$ cat config.mk
export PLATFORM = asap7
export DESIGN_NAME = rr_arbiter_4_flat
export DESIGN_NICKNAME = d
export VERILOG_FILES = /design/src/rtl/rr_arbiter_4_if.sv /design/src/rtl/rr_arbiter_4.sv /design/src/flat_wrapper.sv
export SDC_FILE = /design/constraint.sdc
export NUM_CORES = 1
export LEC_CHECK = 0
export CORE_MARGIN = 0.75
export CORE_UTILIZATION = 23
export CORNER = BC
export CTS_BUF_LIST = BUFx2_ASAP7_75t_R BUFx4_ASAP7_75t_R BUFx8_ASAP7_75t_R
export DETAILED_ROUTE_END_ITERATION = 6
export DONT_BUFFER_PORTS = 1
export GPL_TIMING_DRIVEN = 0
export PLACE_DENSITY = 0.42
export SYNTH_ARGS = -nofsm -noshare
export SYNTH_HDL_FRONTEND = slang
export SYNTH_SLANG_ARGS = --single-unit
$ cat constraint.sdc
# times in ps, capacitances in fF
create_clock -name clk -period 190 [get_ports clk]
set_input_delay 19 -clock clk [delete_from_list [all_inputs] [get_ports clk]]
set_output_delay 19 -clock clk [all_outputs]
set_load 3 [all_outputs]
$ cat src/rtl/rr_arbiter_4_if.sv
// ============================================================================
// Module  : rr_arbiter_4_if
// Brief   : Request/grant bundle between four requesters and rr_arbiter_4.
// Revision: 1.0 - initial release
// ============================================================================
`default_nettype none

interface rr_arbiter_4_if;
  logic       EN;
  logic [3:0] REQ;
  logic [3:0] GNT;
  logic [1:0] GNT_ID;
  logic       GNT_VALID;
  logic       TIMEOUT;

  modport master (
    output EN, REQ,
    input  GNT, GNT_ID, GNT_VALID, TIMEOUT
  );

  modport slave (
    input  EN, REQ,
    output GNT, GNT_ID, GNT_VALID, TIMEOUT
  );
endinterface

`default_nettype wire

$ cat src/rtl/rr_arbiter_4.sv
// ============================================================================
// Module  : rr_arbiter_4
// Brief   : Four-way round-robin arbiter driving a one-hot grant and its index.
//           Optional hold-timeout revoke enabled by macro RR_ARB_TIMEOUT_EN.
// Revision: 1.0 - initial release
// ============================================================================
`default_nettype none

module rr_arbiter_4 #(
  parameter int MAX_HOLD  = 16,
  parameter int RESET_PTR = 0
) (
  input  wire logic         clk,
  input  wire logic         rst,
  rr_arbiter_4_if.slave     bus
);

  typedef enum logic [0:0] {
    S_IDLE  = 1'b0,
    S_GRANT = 1'b1
  } state_t;

  state_t     r_state,   w_state_nxt;
  logic [1:0] r_ptr,     w_ptr_nxt;
  logic [1:0] r_gnt_id,  w_gnt_id_nxt;
  logic [3:0] r_gnt,     w_gnt_nxt;
  logic       r_timeout, w_timeout_nxt;
  logic [1:0] w_rel_ptr;
  logic [1:0] w_win_idle;
  logic [1:0] w_win_rel;

`ifdef RR_ARB_TIMEOUT_EN
  localparam int c_hold_w = $clog2(MAX_HOLD + 1);
  logic [c_hold_w-1:0] r_hold_cnt, w_hold_cnt_nxt;
`else
  logic w_unused_max_hold;
  assign w_unused_max_hold = (MAX_HOLD >= 2);
`endif

  // First requester at or after 'start', wrapping mod 4; lowest offset wins.
  function automatic logic [1:0] f_winner(input logic [3:0] req, input logic [1:0] start);
    logic [1:0] idx;
    logic [1:0] win;
    win = start;
    for (int k = 3; k >= 0; k--) begin
      idx = start + 2'(k);
      if (req[idx]) win = idx;
    end
    return win;
  endfunction

  assign w_rel_ptr  = r_gnt_id + 2'd1;
  assign w_win_idle = f_winner(bus.REQ, r_ptr);
  assign w_win_rel  = f_winner(bus.REQ, w_rel_ptr);

  always_ff @(posedge clk) begin
    if (rst) begin
      r_state    <= S_IDLE;
      r_ptr      <= 2'(RESET_PTR);
      r_gnt_id   <= 2'd0;
      r_gnt      <= 4'd0;
      r_timeout  <= 1'b0;
`ifdef RR_ARB_TIMEOUT_EN
      r_hold_cnt <= '0;
`endif
    end else begin
      r_state    <= w_state_nxt;
      r_ptr      <= w_ptr_nxt;
      r_gnt_id   <= w_gnt_id_nxt;
      r_gnt      <= w_gnt_nxt;
      r_timeout  <= w_timeout_nxt;
`ifdef RR_ARB_TIMEOUT_EN
      r_hold_cnt <= w_hold_cnt_nxt;
`endif
    end
  end

  always_comb begin
    w_state_nxt   = r_state;
    w_ptr_nxt     = r_ptr;
    w_gnt_id_nxt  = r_gnt_id;
    w_gnt_nxt     = r_gnt;
    w_timeout_nxt = 1'b0;
`ifdef RR_ARB_TIMEOUT_EN
    w_hold_cnt_nxt = r_hold_cnt;
`endif

    if (!bus.EN) begin
      // Pointer and last index survive a disable so arbitration resumes fairly.
      w_gnt_nxt   = 4'd0;
      w_state_nxt = S_IDLE;
`ifdef RR_ARB_TIMEOUT_EN
      w_hold_cnt_nxt = '0;
`endif
    end else begin
      case (r_state)
        S_IDLE: begin
          if (|bus.REQ) begin
            w_gnt_nxt    = 4'b0001 << w_win_idle;
            w_gnt_id_nxt = w_win_idle;
            w_state_nxt  = S_GRANT;
`ifdef RR_ARB_TIMEOUT_EN
            w_hold_cnt_nxt = c_hold_w'(1);
`endif
          end
        end
        S_GRANT: begin
          if (bus.REQ[r_gnt_id]) begin
`ifdef RR_ARB_TIMEOUT_EN
            if (r_hold_cnt == c_hold_w'(MAX_HOLD)) begin
              w_gnt_nxt      = 4'd0;
              w_timeout_nxt  = 1'b1;
              w_ptr_nxt      = w_rel_ptr;
              w_state_nxt    = S_IDLE;
              w_hold_cnt_nxt = '0;
            end else begin
              w_hold_cnt_nxt = r_hold_cnt + c_hold_w'(1);
            end
`endif
          end else begin
            // Release: hand off in the same edge when someone else is waiting.
            w_ptr_nxt = w_rel_ptr;
            if (|bus.REQ) begin
              w_gnt_nxt    = 4'b0001 << w_win_rel;
              w_gnt_id_nxt = w_win_rel;
`ifdef RR_ARB_TIMEOUT_EN
              w_hold_cnt_nxt = c_hold_w'(1);
`endif
            end else begin
              w_gnt_nxt   = 4'd0;
              w_state_nxt = S_IDLE;
`ifdef RR_ARB_TIMEOUT_EN
              w_hold_cnt_nxt = '0;
`endif
            end
          end
        end
        default: begin
          w_gnt_nxt   = 4'd0;
          w_state_nxt = S_IDLE;
        end
      endcase
    end
  end

  assign bus.GNT       = r_gnt;
  assign bus.GNT_ID    = r_gnt_id;
  assign bus.GNT_VALID = |r_gnt;
  assign bus.TIMEOUT   = r_timeout;

endmodule

`default_nettype wire

$ cat src/flat_wrapper.sv
// flat-port wrapper written by rule: the top's interface ports become plain ports
module rr_arbiter_4_flat 
#(
  parameter int MAX_HOLD  = 16,
  parameter int RESET_PTR = 0
)
  (clk, rst, bus_EN, bus_REQ, bus_GNT, bus_GNT_ID, bus_GNT_VALID, bus_TIMEOUT);
  rr_arbiter_4_if bus_i ();
  input  wire logic clk;
  input  wire logic rst;
  input wire logic [$bits(bus_i.EN)-1:0] bus_EN;
  input wire logic [$bits(bus_i.REQ)-1:0] bus_REQ;
  output wire logic [$bits(bus_i.GNT)-1:0] bus_GNT;
  output wire logic [$bits(bus_i.GNT_ID)-1:0] bus_GNT_ID;
  output wire logic [$bits(bus_i.GNT_VALID)-1:0] bus_GNT_VALID;
  output wire logic [$bits(bus_i.TIMEOUT)-1:0] bus_TIMEOUT;
  assign bus_i.EN = bus_EN;
  assign bus_i.REQ = bus_REQ;
  assign bus_GNT = bus_i.GNT;
  assign bus_GNT_ID = bus_i.GNT_ID;
  assign bus_GNT_VALID = bus_i.GNT_VALID;
  assign bus_TIMEOUT = bus_i.TIMEOUT;
  rr_arbiter_4 #(.MAX_HOLD(MAX_HOLD), .RESET_PTR(RESET_PTR)) u_core (.clk(clk), .rst(rst), .bus(bus_i));
endmodule
### After elaboration in Yosys (flattened, before gate mapping)

Index checks and enable logic that the tools add are counted.

| word-level totals | value |
|---|---|
| register bits | 9 |
| output and inout bits | 8 |
| logic and storage cells | 71 |

| cells by class | value |
|---|---|
| $add $sub $neg | 7 |
| order comparisons | 9 |
| eq/ne operators | 3 |
| shift-type cells | 2 |
| muxes and demuxes | 37 |
| bitwise logic cells | 3 |
| reduce and logical (&&, ||, !) cells | 6 |

Operators with widths:

| kind | number |
|---|---|
| $lt A2 B3 Y1 const B | 9 |
| $mux W2 | 11 |
| $bmux W1 S2 | 9 |
| $mux W4 | 3 |
| $mux W1 | 11 |
| $add A2 B2 Y2 const B | 4 |
| $pmux W4 S2 | 1 |
| $reduce_or A4 Y1 | 2 |
| $shl A1 B2 Y4 const A | 2 |
| $add A2 B1 Y2 const B | 3 |
| $ne A2 B2 Y1 const B | 2 |
| $pmux W2 S2 | 1 |
| $reduce_and A4 Y1 | 1 |
| $not A1 Y1 | 3 |
| $reduce_and A3 Y1 | 1 |
| $ne A2 B1 Y1 const B | 1 |
| $pmux W1 S2 | 1 |
| $reduce_and A2 Y1 | 1 |
| $reduce_or A2 Y1 | 1 |

### Longest topological paths before layout

Gate-level depths: netlist of run 1.

| depth | value |
|---|---|
| word-level depth | 12 |
| depth in mapped cells | 6 |
| gate-level depth less buffers | 5 |

### Worst setup path before layout of run 1

OpenSTA, ideal clock, no wires.

| timing | value |
|---|---|
| path type | register -> register |
| from | reg u_core.r_gnt_id[0] (netlist: u_core.bus.GNT_ID[0]) |
| to | reg u_core.r_gnt[1] (netlist: u_core.bus.GNT[1]) |
| library setup time | 15.3 ps |
| data arrival time | 162.3 ps |
| data required time | 174.7 ps |
| path slack | 12.4 ps |
| stages on the path, launching flop included | 6 |
| path buffers | 0 |
| period minus slack after synthesis | 177.6 ps |
| cell sequence | DFFHQNx1 -> INVx2 -> AO32x1 -> OA211x2 -> AO221x1 -> AND3x1 |

| on the way | value |
|---|---|
| longest elaborated chain between the ends | 12 |

Ends and longest elaborated chain:

| element | line | source |
|---|---|---|
| from (decl) | rr_arbiter_4.sv:25 | `logic [1:0] r_gnt_id, w_gnt_id_nxt;` |
| from (signal assigned) | rr_arbiter_4.sv:69 | `r_gnt_id <= w_gnt_id_nxt;` |
| $add A2 B1 Y2 | rr_arbiter_4.sv:52 | `assign w_rel_ptr = r_gnt_id + 2'd1;` |
| $add A2 B2 Y2 | rr_arbiter_4.sv:46 | `idx = start + 2'(k);` |
| $bmux W1 S2 | rr_arbiter_4.sv:47 | `if (req[idx]) win = idx;` |
| $mux W1 (implied by the code) | rr_arbiter_4.sv:47 |  |
| $mux W2 (4 in a row) | rr_arbiter_4.sv:47 |  |
| $shl A1 B2 Y4 | rr_arbiter_4.sv:124 | `w_gnt_nxt = 4'b0001 << w_win_rel;` |
| $mux W4 | rr_arbiter_4.sv:123 | `if (\|bus.REQ) begin` |
| $mux W4 | rr_arbiter_4.sv:108 | `if (bus.REQ[r_gnt_id]) begin` |
| $pmux W4 S2 | rr_arbiter_4.sv:96 | `case (r_state)` |
| to (signal assigned) | rr_arbiter_4.sv:70 | `r_gnt <= w_gnt_nxt;` |
| to (decl) | rr_arbiter_4.sv:26 | `logic [3:0] r_gnt, w_gnt_nxt;` |

Several ways; a longest one is shown, not always the timed one. The select of a mux whose other input is x is not followed.
A chain may end at the register's enable or synchronous reset.

### Worst setup path after layout of run 1

Ends and elaborated chain as after synthesis.

==> results of run 1 <==
-- report_power, final --
group / internal, mW / total, mW / switching (mW)
Combinational: 0.0371 / 0.0812 / 0.0442
Clock: 0.0279 / 0.0538 / 0.0259
Sequential: 0.0781 / 0.0841 / 0.00599
Total: 0.143 / 0.219 / 0.0761
-- critical path, cell delays in order, from the launching register on --
cell	delay, ps
DFFHQNx2	55
INVx3	21
AO32x1	31
OA211x2	25
AO221x1	21
AND3x1	17
-- cells by family (layout without fill, tap and decap cells) --
logic type      count (synthesis)  after routing  share of synthesized area [%]
other cells                     1              1                          0.353
compound gates                 36             36                           41.9
simple gates                   34             34                           25.5
xor+xnor                        1              1                           1.29
flops                           9              9                           21.2
buf+inv                        21             28                           9.76
-- per-layer routing --
layer | vias up | wire (um) | global-route usage (%)
M6 | 0 | 0 | 0
M3 | 30 | 122 | 8.38
M4 | 5 | 20 | 1.86
M1 | 385 | - | -
M5 | 0 | 5 | 1.17
M2 | 500 | 111 | 9.47
M7 | - | 0 | 0
-- area by class of cell --
type                       instances  area share, %
sequential                         9           18.3
tap                               52           10.5
tie                                1          0.303
clock buffer                       4           2.02
buffer                             6           3.63
multi-input combinational         71           58.9
inverter                          15           4.84
timing repair buffer               3           1.51
-- worst min path at each step --
stage,endpoint,depth (start not counted)
2_1_floorplan,u_core.r_state,1
3_3_place_gp,u_core.r_state,1
3_5_place_dp,u_core.r_state,1
4_1_cts,u_core.bus.GNT_ID[1],2
5_1_grt,u_core.bus.GNT_ID[1],2
6_report,u_core.bus.GNT_ID[1],2
-- state kept, by name, summed over array words and instances (netlist names) --
register / count
u_core.bus.GNT: 4
u_core.bus.GNT_ID: 2
u_core.r_state: 1
u_core.r_ptr: 2
-- through the flow --
step                hold slack [ps]  setup slack, ps  utilization [%]  cells
global route                   3.81             3.55             28.2    161
CTS                            3.80            0.852             28.2    161
global placement               18.8            -1.40             27.2    154
floorplan                      18.5             12.4                -    102
finish                         4.64             8.95             28.2    161
detailed placement             18.9            -2.60             27.2    154
-- what timing repair did --
action | in CTS | in global routing
hold endpoints to repair | 2 | 0
endpoints found under the setup margin | 0 | 4
hold buffers | 3 | 0
resized for setup | 0 | 2
-- layout by cell type (no fill, tap or decap), types with 2 or more instances in the layout --
| cell | n |
|---|---|
| AND3x1 | 6 |
| AOI21x1 | 4 |
| AO211x2 | 2 |
| NOR2x1 | 4 |
| BUFx2 | 11 |
| OA211x2 | 5 |
| NAND2x1 | 9 |
| OAI21x1 | 2 |
| AO221x1 | 8 |
| INVx1 | 13 |
| OA21x2 | 2 |
| DFFHQNx1 | 8 |
| AO22x1 | 2 |
| OR3x1 | 2 |
| AOI211x1 | 3 |
| AND2x2 | 7 |
| AO21x1 | 2 |
==> impl_metrics.json, run 1 <==
{
  "drt-initial-drc-count": 26,
  "vias": 920,
  "clockBufferDepth": 2,
  "wl_per_cell_um": 1.60,
  "synth_top_cell_by_area": "DFFHQNx1",
  "syn2layout_area_growth_pct": 16.6,
  "min_from": "rst",
  "netlist_top_cells_count": "INVx1, DFFHQNx1, NAND2x1, AO221x1, AND2x2",
  "top_level_ports": 15,
  "rsz0062_at_grt": "no",
  "power_uw": 219,
  "final.min_clock_period_ps": 181,
  "critical_path_class": "reg -> reg",
  "dieArea_sq_um": 78.1,
  "die_width_um": 8.84,
  "powerDensity_nw_per_um2": 15200,
  "critPathArrivalTime_ps": 202,
  "viasPerCell": 5.71,
  "slew_viol_final": 0,
  "max_slew_margin_pct": 81.5,
  "synth_top_area_share_pct": 21.2,
  "maxCapViolCount": 0,
  "synth_seq_cells": 9,
  "hold_viol": 0,
  "path_clk_slew_ps": 14,
  "cp-end-kind": "flip-flop",
  "grt_pass1_wl_um": 423,
  "drive_above_1_share_pct": 37.6,
  "yosysWarnings": 1,
  "drcViolationCount": 0,
  "max_freq_mhz": 5520,
  "dr.pass1.iters": 3,
  "multi_input_area_sq_um": 8.51,
  "track_usage_pct": 4.32,
  "startpoint_type": "flip-flop",
  "yosysMostFrequentCell": "INVx1",
  "syn_area_per_cell_sq_um": 0.122,
  "clk_latency_ps": 29,
  "ys_async_sr_fraction_pct": 0,
  "clockRootBuffer": "BUFx2",
  "gp_congestion": 0.486,
  "required_ps": 211,
  "ys_seq_area_share_pct": 21.2,
  "synthTopCellsByArea": "DFFHQNx1, AO221x1, NAND2x1",
  "n_fill_cell": 262,
  "grt_pass1_vias": 913,
  "hp-class": "in -> reg",
  "r2r-end": "u_core.bus.GNT[1]",
  "overflow": 0,
  "syn_nets": 109,
  "final.period_utilization_pct": 95.3,
  "syn-cell-area_sq_um": 12.4,
  "setup_viol_count_final": 0,
  "cts_tree": "built",
  "cts_inserted_buffers": 3,
  "syn-instance-count": 102,
  "power.leakage_nw": 7.75,
  "place_area_sq_um": 13.9,
  "r2r-start": "u_core.bus.GNT_ID[0]",
  "crit_start": "u_core.bus.GNT_ID[0]",
  "crit_end": "u_core.bus.GNT[1]",
  "setup_tns_ps": 0,
  "cp_max_fo": 8,
  "hpwl_um": 201,
  "fin_area_sq_um": 14.4,
  "cts_setup_buffers": 0,
  "reg2reg_depth": 5,
  "outcome": "completed",
  "reg2reg_slack_ps": 9,
  "core.rowCount": 26,
  "tightest_slew_ps": 59.1,
  "start_util_pct": 24.2,
  "ys_types": 34,
  "grt_start_max_net_pins": 11,
  "cts_sinks": 9,
  "die_h_um": 8.84,
  "ir_drop_mv": 2.32,
  "antenna_left": 0,
  "htreeDepth": 1,
  "fin_nets": 117,
  "io_buffer_count": 0,
  "fin_worst_skew_ps": 1.92,
  "n_antenna_cell": 0,
  "drt_wl_total_um": 258,
  "seqCellArea_sq_um": 2.64,
  "synth_ff_type": "DFFHQNx1",
  "core_area_sq_um": 51.2
}
Note: power is estimated with default switching activity, not from simulation.
==> run 2: changes to the inputs <==
--- a/config.mk
+++ b/config.mk
@@ -5,10 +5,10 @@
 export SDC_FILE = /design/constraint.sdc
 export NUM_CORES = 1
 export LEC_CHECK = 0
-export CORE_MARGIN = 0.75
 export CORE_UTILIZATION = 23
 export CORNER = BC
 export CTS_BUF_LIST = BUFx2_ASAP7_75t_R BUFx4_ASAP7_75t_R BUFx8_ASAP7_75t_R
+export CTS_CLUSTER_DIAMETER = 40
 export DETAILED_ROUTE_END_ITERATION = 6
 export DONT_BUFFER_PORTS = 1
 export GPL_TIMING_DRIVEN = 0
==> run 2 against run 1 <==
  * Core utilization about the same
  * Sequential share of layout area is 0.083 points lower
  * Total power about the same
  * Largest cell class unchanged
  * Critical path depth is the same
  * Cell area decreased by 0.10%
  * Die area up 12%
==> impl_metrics.json, run 2 (synthesis gave the netlist of run 1 again) <==
{
  "track_usage_pct": 3.82,
  "switching_share_pct": 34.8,
  "rsz0062_at_grt": "no",
  "seqCellArea_sq_um": 2.62,
  "critPathArrivalTime_ps": 204,
  "dieArea_sq_um": 87.2,
  "drt-initial-drc-count": 20,
  "cp_max_fo": 8,
  "fin_worst_skew_ps": 1.42,
  "htreeDepth": 1,
  "required_ps": 212,
  "place_area_sq_um": 13.9,
  "switching_power_uw": 76.4,
  "p_int_uw": 143,
  "hold_viol": 0,
  "cp-end-kind": "flip-flop",
  "multi_input_area_sq_um": 8.51,
  "power.leakage_nw": 7.71,
  "top_level_ports": 15,
  "setup_viol_count_final": 0,
  "setup_tns_ps": 0,
  "start_util_pct": 24.2,
  "path_clk_slew_ps": 14,
  "p_clk_share_pct": 24.7,
  "antenna_left": 0,
  "ir_drop_mv": 2.23,
  "final_cells": 161,
  "fin_area_sq_um": 14.4,
  "grt_pass1_vias": 868,
  "powerDensity_nw_per_um2": 15200,
  "max_slew_margin_pct": 81.5,
  "startpoint_type": "flip-flop",
  "dr.pass1.iters": 3,
  "slew_viol_final": 0,
  "die_h_um": 9.34,
  "drcViolationCount": 0,
  "tightest_slew_ps": 59.3,
  "cts_setup_buffers": 0,
  "final.period_utilization_pct": 95.7,
  "hpwl_um": 204,
  "io_buffer_count": 0,
  "drive_above_1_share_pct": 36.7,
  "core.rowCount": 26,
  "combPwrFrac_pct": 37.0,
  "syn2layout_area_growth_pct": 16.5,
  "cts_tree": "built",
  "clockBufferDepth": 2,
  "maxCapViolCount": 0,
  "largest_reg_flops": 4,
  "wl_per_cell_um": 1.59,
  "overflow": 0,
  "cts_sinks": 9,
  "max_freq_mhz": 5500,
  "grt_pass1_wl_um": 410,
  "fin_nets": 117,
  "final_cell_mix": "INVx1, BUFx2, NAND2x1, DFFHQNx1, AO221x1",
  "n_fill_cell": 256,
  "core_area_sq_um": 51.2,
  "grt_start_max_net_pins": 11,
  "vias": 933,
  "drt_wl_total_um": 256,
  "critical_path_class": "reg -> reg",
  "viasPerCell": 5.80,
  "placed_cells": 154,
  "clk_latency_ps": 29,
  "gp_congestion": 0.480,
  "hp-class": "in -> reg",
  "die_width_um": 9.34,
  "fin_util_pct": 28.2,
  "cts_inserted_buffers": 3,
  "outcome": "completed",
  "n_antenna_cell": 0,
  "clockRootBuffer": "BUFx2",
  "power_frac_seq_pct": 38.3,
  "final.min_clock_period_ps": 182,
  "final_common_cell": "INVx1"
}
==> run 2: cell types whose count changed in the layout (fill, tap and decap cells not counted) <==
cell / change
DFFHQNx1: +1
DFFHQNx2: -1
==> run 2: through the flow <==
| stage | power, mW | hold WS (ps) | setup WS [ps] |
|---|---|---|---|
| detailed placement | 0.166 | 18.8 | -0.188 |
| CTS | 0.221 | 3.26 | 3.27 |
| floorplan | 0.159 | 18.5 | 12.4 |
| finish | 0.219 | 4.60 | 8.15 |
| global route | 0.227 | 3.68 | 2.65 |
| global placement | 0.166 | 18.9 | -2.27 |
==> run 2: power by group through the flow <==
stage                     Sequential [mW]  Clock, mW  Combinational [mW]
after floorplan                    0.0852          0              0.0736
after global placement             0.0861          0              0.0800
after detailed placement           0.0861          0              0.0800
after CTS                          0.0838     0.0559              0.0815
after global routing               0.0844     0.0582              0.0848
final                              0.0840     0.0542              0.0811
==> run 2: repair_timing <==
action	4_1_cts	5_1_grt
hold buffers	3	0
hold endpoints to repair	2	0
endpoints found under the setup margin	0	2
gates resized for setup	0	1
==> run 2: area by class of cell <==
| cell class | count | area share [%] |
|---|---|---|
| multi-input combinational | 71 | 59.0 |
| clock buffer | 4 | 2.02 |
| buffer | 6 | 3.64 |
| tap | 52 | 10.5 |
| tie | 1 | 0.303 |
| inverter | 15 | 4.85 |
| timing repair buffer | 3 | 1.52 |
| sequential | 9 | 18.2 |
==> run 2: per-layer routing <==
metal / global-route usage, % / part of all wire [%] / vias up / wire (um)
M6: 0 / 0 / 0 / 0
M2: 8.11 / 42 / 498 / 108
M1: - / - / 385 / -
M5: 1.13 / 2.0 / 0 / 5
M7: 0 / 0 / - / 0
M3: 7.27 / 47 / 42 / 120
M4: 2.11 / 8.2 / 8 / 21
==> run 2: path summary, 6_finish.rpt <==
kind | from | end | slack [ps] | cells past startpoint
worst max-delay path | u_core.bus.GNT_ID[0] | u_core.bus.GNT[1] | 8 | 5
worst min-delay path | bus_EN | u_core.bus.GNT[2] | 5 | 2
worst max register to register | u_core.bus.GNT_ID[0] | u_core.bus.GNT[1] | 8 | 5
worst min register to register | u_core.bus.GNT[1] | u_core.bus.GNT[1] | 48 | 2
==> run 2: worst max-delay path, stage by stage (launching register included) <==
cell and delay (ps):
DFFHQNx1 55, INVx3 24, AO32x1 31, OA211x2 25
AO221x1 21, AND3x1 17
==> run 3: changes to the inputs <==
--- a/config.mk
+++ b/config.mk
@@ -5,6 +5,7 @@
 export SDC_FILE = /design/constraint.sdc
 export NUM_CORES = 1
 export LEC_CHECK = 0
+export CORE_MARGIN = 3
 export CORE_UTILIZATION = 23
 export CORNER = BC
 export CTS_BUF_LIST = BUFx2_ASAP7_75t_R BUFx4_ASAP7_75t_R BUFx8_ASAP7_75t_R
==> run 3 against run 2 <==
  * Register-to-register slack is essentially flat
  * Cell count is the same
  * Via count shrank 0.21%
  * Clock-buffer cell count is the same
  * Critical path depth is the same
  * Critical endpoint unchanged
  * Clock power shrank 1%
  * Die area grew 100%
  * Sequential power is essentially flat
  * Sequential cell count is the same
==> impl_metrics.json, run 3 (synthesis gave the netlist of run 1 again) <==
{
  "crit_slowest_cell": "DFFHQNx1",
  "final_cell_mix": "INVx1, BUFx2, NAND2x1, DFFHQNx1, AO221x1",
  "viasPerCell": 5.78,
  "die_h_um": 13.3,
  "vias": 931,
  "setup_tns_ps": 0,
  "required_ps": 212,
  "top_level_ports": 15,
  "io_buffer_count": 0,
  "powerDensity_nw_per_um2": 15200,
  "clockBufferDepth": 2,
  "outcome": "completed",
  "drive_above_1_share_pct": 36.7,
  "startpoint_type": "flip-flop",
  "core.rowCount": 26,
  "critPathMaxStageDelay_ps": 55,
  "overflow": 0,
  "drt-initial-drc-count": 35,
  "multi_input_area_sq_um": 8.51,
  "maxCapViolCount": 0,
  "tightest_slew_ps": 59.2,
  "rsz0062_at_grt": "no",
  "start_util_pct": 24.2,
  "max_freq_mhz": 5520,
  "core_area_sq_um": 51.2,
  "ir_drop_mv": 1.90,
  "grt_start_max_net_pins": 11,
  "hpwl_um": 228,
  "n_antenna_cell": 0,
  "syn2layout_area_growth_pct": 16.5,
  "power_uw": 219,
  "dr_wl_m4_um": 48,
  "htreeDepth": 1,
  "switching_share_pct": 34.7,
  "clk_latency_ps": 29,
  "fin_worst_skew_ps": 1.46,
  "pre_cts_slack_ps": -0.349,
  "critical_path_class": "reg -> reg",
  "cts_inserted_buffers": 3,
  "power.leakage_nw": 7.71,
  "place_area_sq_um": 13.9,
  "drt-m2-wl_um": 106,
  "setup_viol_count_final": 0,
  "grt_pass1_wl_um": 418,
  "slew_viol_final": 0,
  "switching_power_uw": 75.8,
  "cp_max_fo": 8,
  "wl_m3_um": 112,
  "cp-end-kind": "flip-flop",
  "dieArea_sq_um": 178,
  "cts_sinks": 9,
  "track_usage_pct": 1.87,
  "path_clk_slew_ps": 14,
  "hold_viol": 0,
  "critPathTopFamily": "compound AO/OA/AOI/OAI gates",
  "fin_area_sq_um": 14.4,
  "holdWs_ps": 4.17,
  "gp_congestion": 0.476,
  "dr.pass1.iters": 4,
  "final.period_utilization_pct": 95.4,
  "p_clk_share_pct": 24.5,
  "path_buf_inv": 1,
  "seqCellArea_sq_um": 2.62,
  "n_fill_cell": 248,
  "fin_ws_ps": 8.78,
  "largest_reg_flops": 4,
  "power_frac_seq_pct": 38.4,
  "combPwrFrac_pct": 37.1,
  "fin_nets": 117,
  "final_common_cell": "INVx1",
  "max_slew_margin_pct": 81.5,
  "final.min_clock_period_ps": 181,
  "cts_tree": "built",
  "clockRootBuffer": "BUFx2",
  "antenna_left": 0,
  "drcViolationCount": 0,
  "p_int_uw": 143,
  "cp_cell_sequence": "INVx3, AO32x1, OA211x2, AO221x1, AND3x1",
  "hp-class": "in -> reg",
  "drt_wl_total_um": 276,
  "cts_setup_buffers": 0,
  "grt_pass1_vias": 841,
  "critPathArrivalTime_ps": 203,
  "wl_per_cell_um": 1.71,
  "die_width_um": 13.3,
  "topRoutingLayerUsed": "M5"
}
## run 3: cell counts in the layout (fill, tap and decap cells not counted)
No cell type changed its count.
## run 3: per-layer routing
layer | vias up | GRT usage, %
M1 | 385 | -
M5 | 0 | 0.630
M6 | 0 | 0
M4 | 6 | 1.95
M7 | - | 0
M2 | 487 | 3.60
M3 | 53 | 3.08
## run 3: power groups by stage
stage	registers (mW)	clock network [mW]	logic, mW
CTS	0.0838	0.0548	0.0818
finish	0.0840	0.0536	0.0811
global route	0.0842	0.0572	0.0853
detailed placement	0.0861	0	0.0802
global placement	0.0861	0	0.0804
floorplan	0.0852	0	0.0736
## run 3: repair_timing
item / 4_1_cts / 5_1_grt
gates resized for setup: 0 / 1
setup endpoints to repair: 0 / 2
hold buffers: 3 / 0
hold endpoints to repair: 2 / 0
## run 3: cell type report
type,instances,share of cell area (%)
Buffer,6,3.64
Clock buffer,4,2.02
Inverter,15,4.85
Multi-Input combinational cell,71,59.0
Sequential cell,9,18.2
Tap cell,52,10.5
Tie cell,1,0.303
Timing Repair Buffer,3,1.52
## run 3: through the flow
stage               utilization (%)  instances
floorplan                         -        102
global placement               27.2        154
detailed placement             27.2        154
CTS                            28.2        161
global route                   28.2        161
finish                         28.2        161
## run 3: path summary, 6_finish.rpt
| kind | start | to | slack, ps | cells after the start |
|---|---|---|---|---|
| max | u_core.bus.GNT_ID[0] | u_core.bus.GNT[1] | 9 | 5 |
| min reg2reg | u_core.bus.GNT[2] | u_core.bus.GNT[2] | 48 | 2 |
| max reg2reg | u_core.bus.GNT_ID[0] | u_core.bus.GNT[1] | 9 | 5 |
| min | rst | u_core.bus.GNT_ID[1] | 4 | 2 |
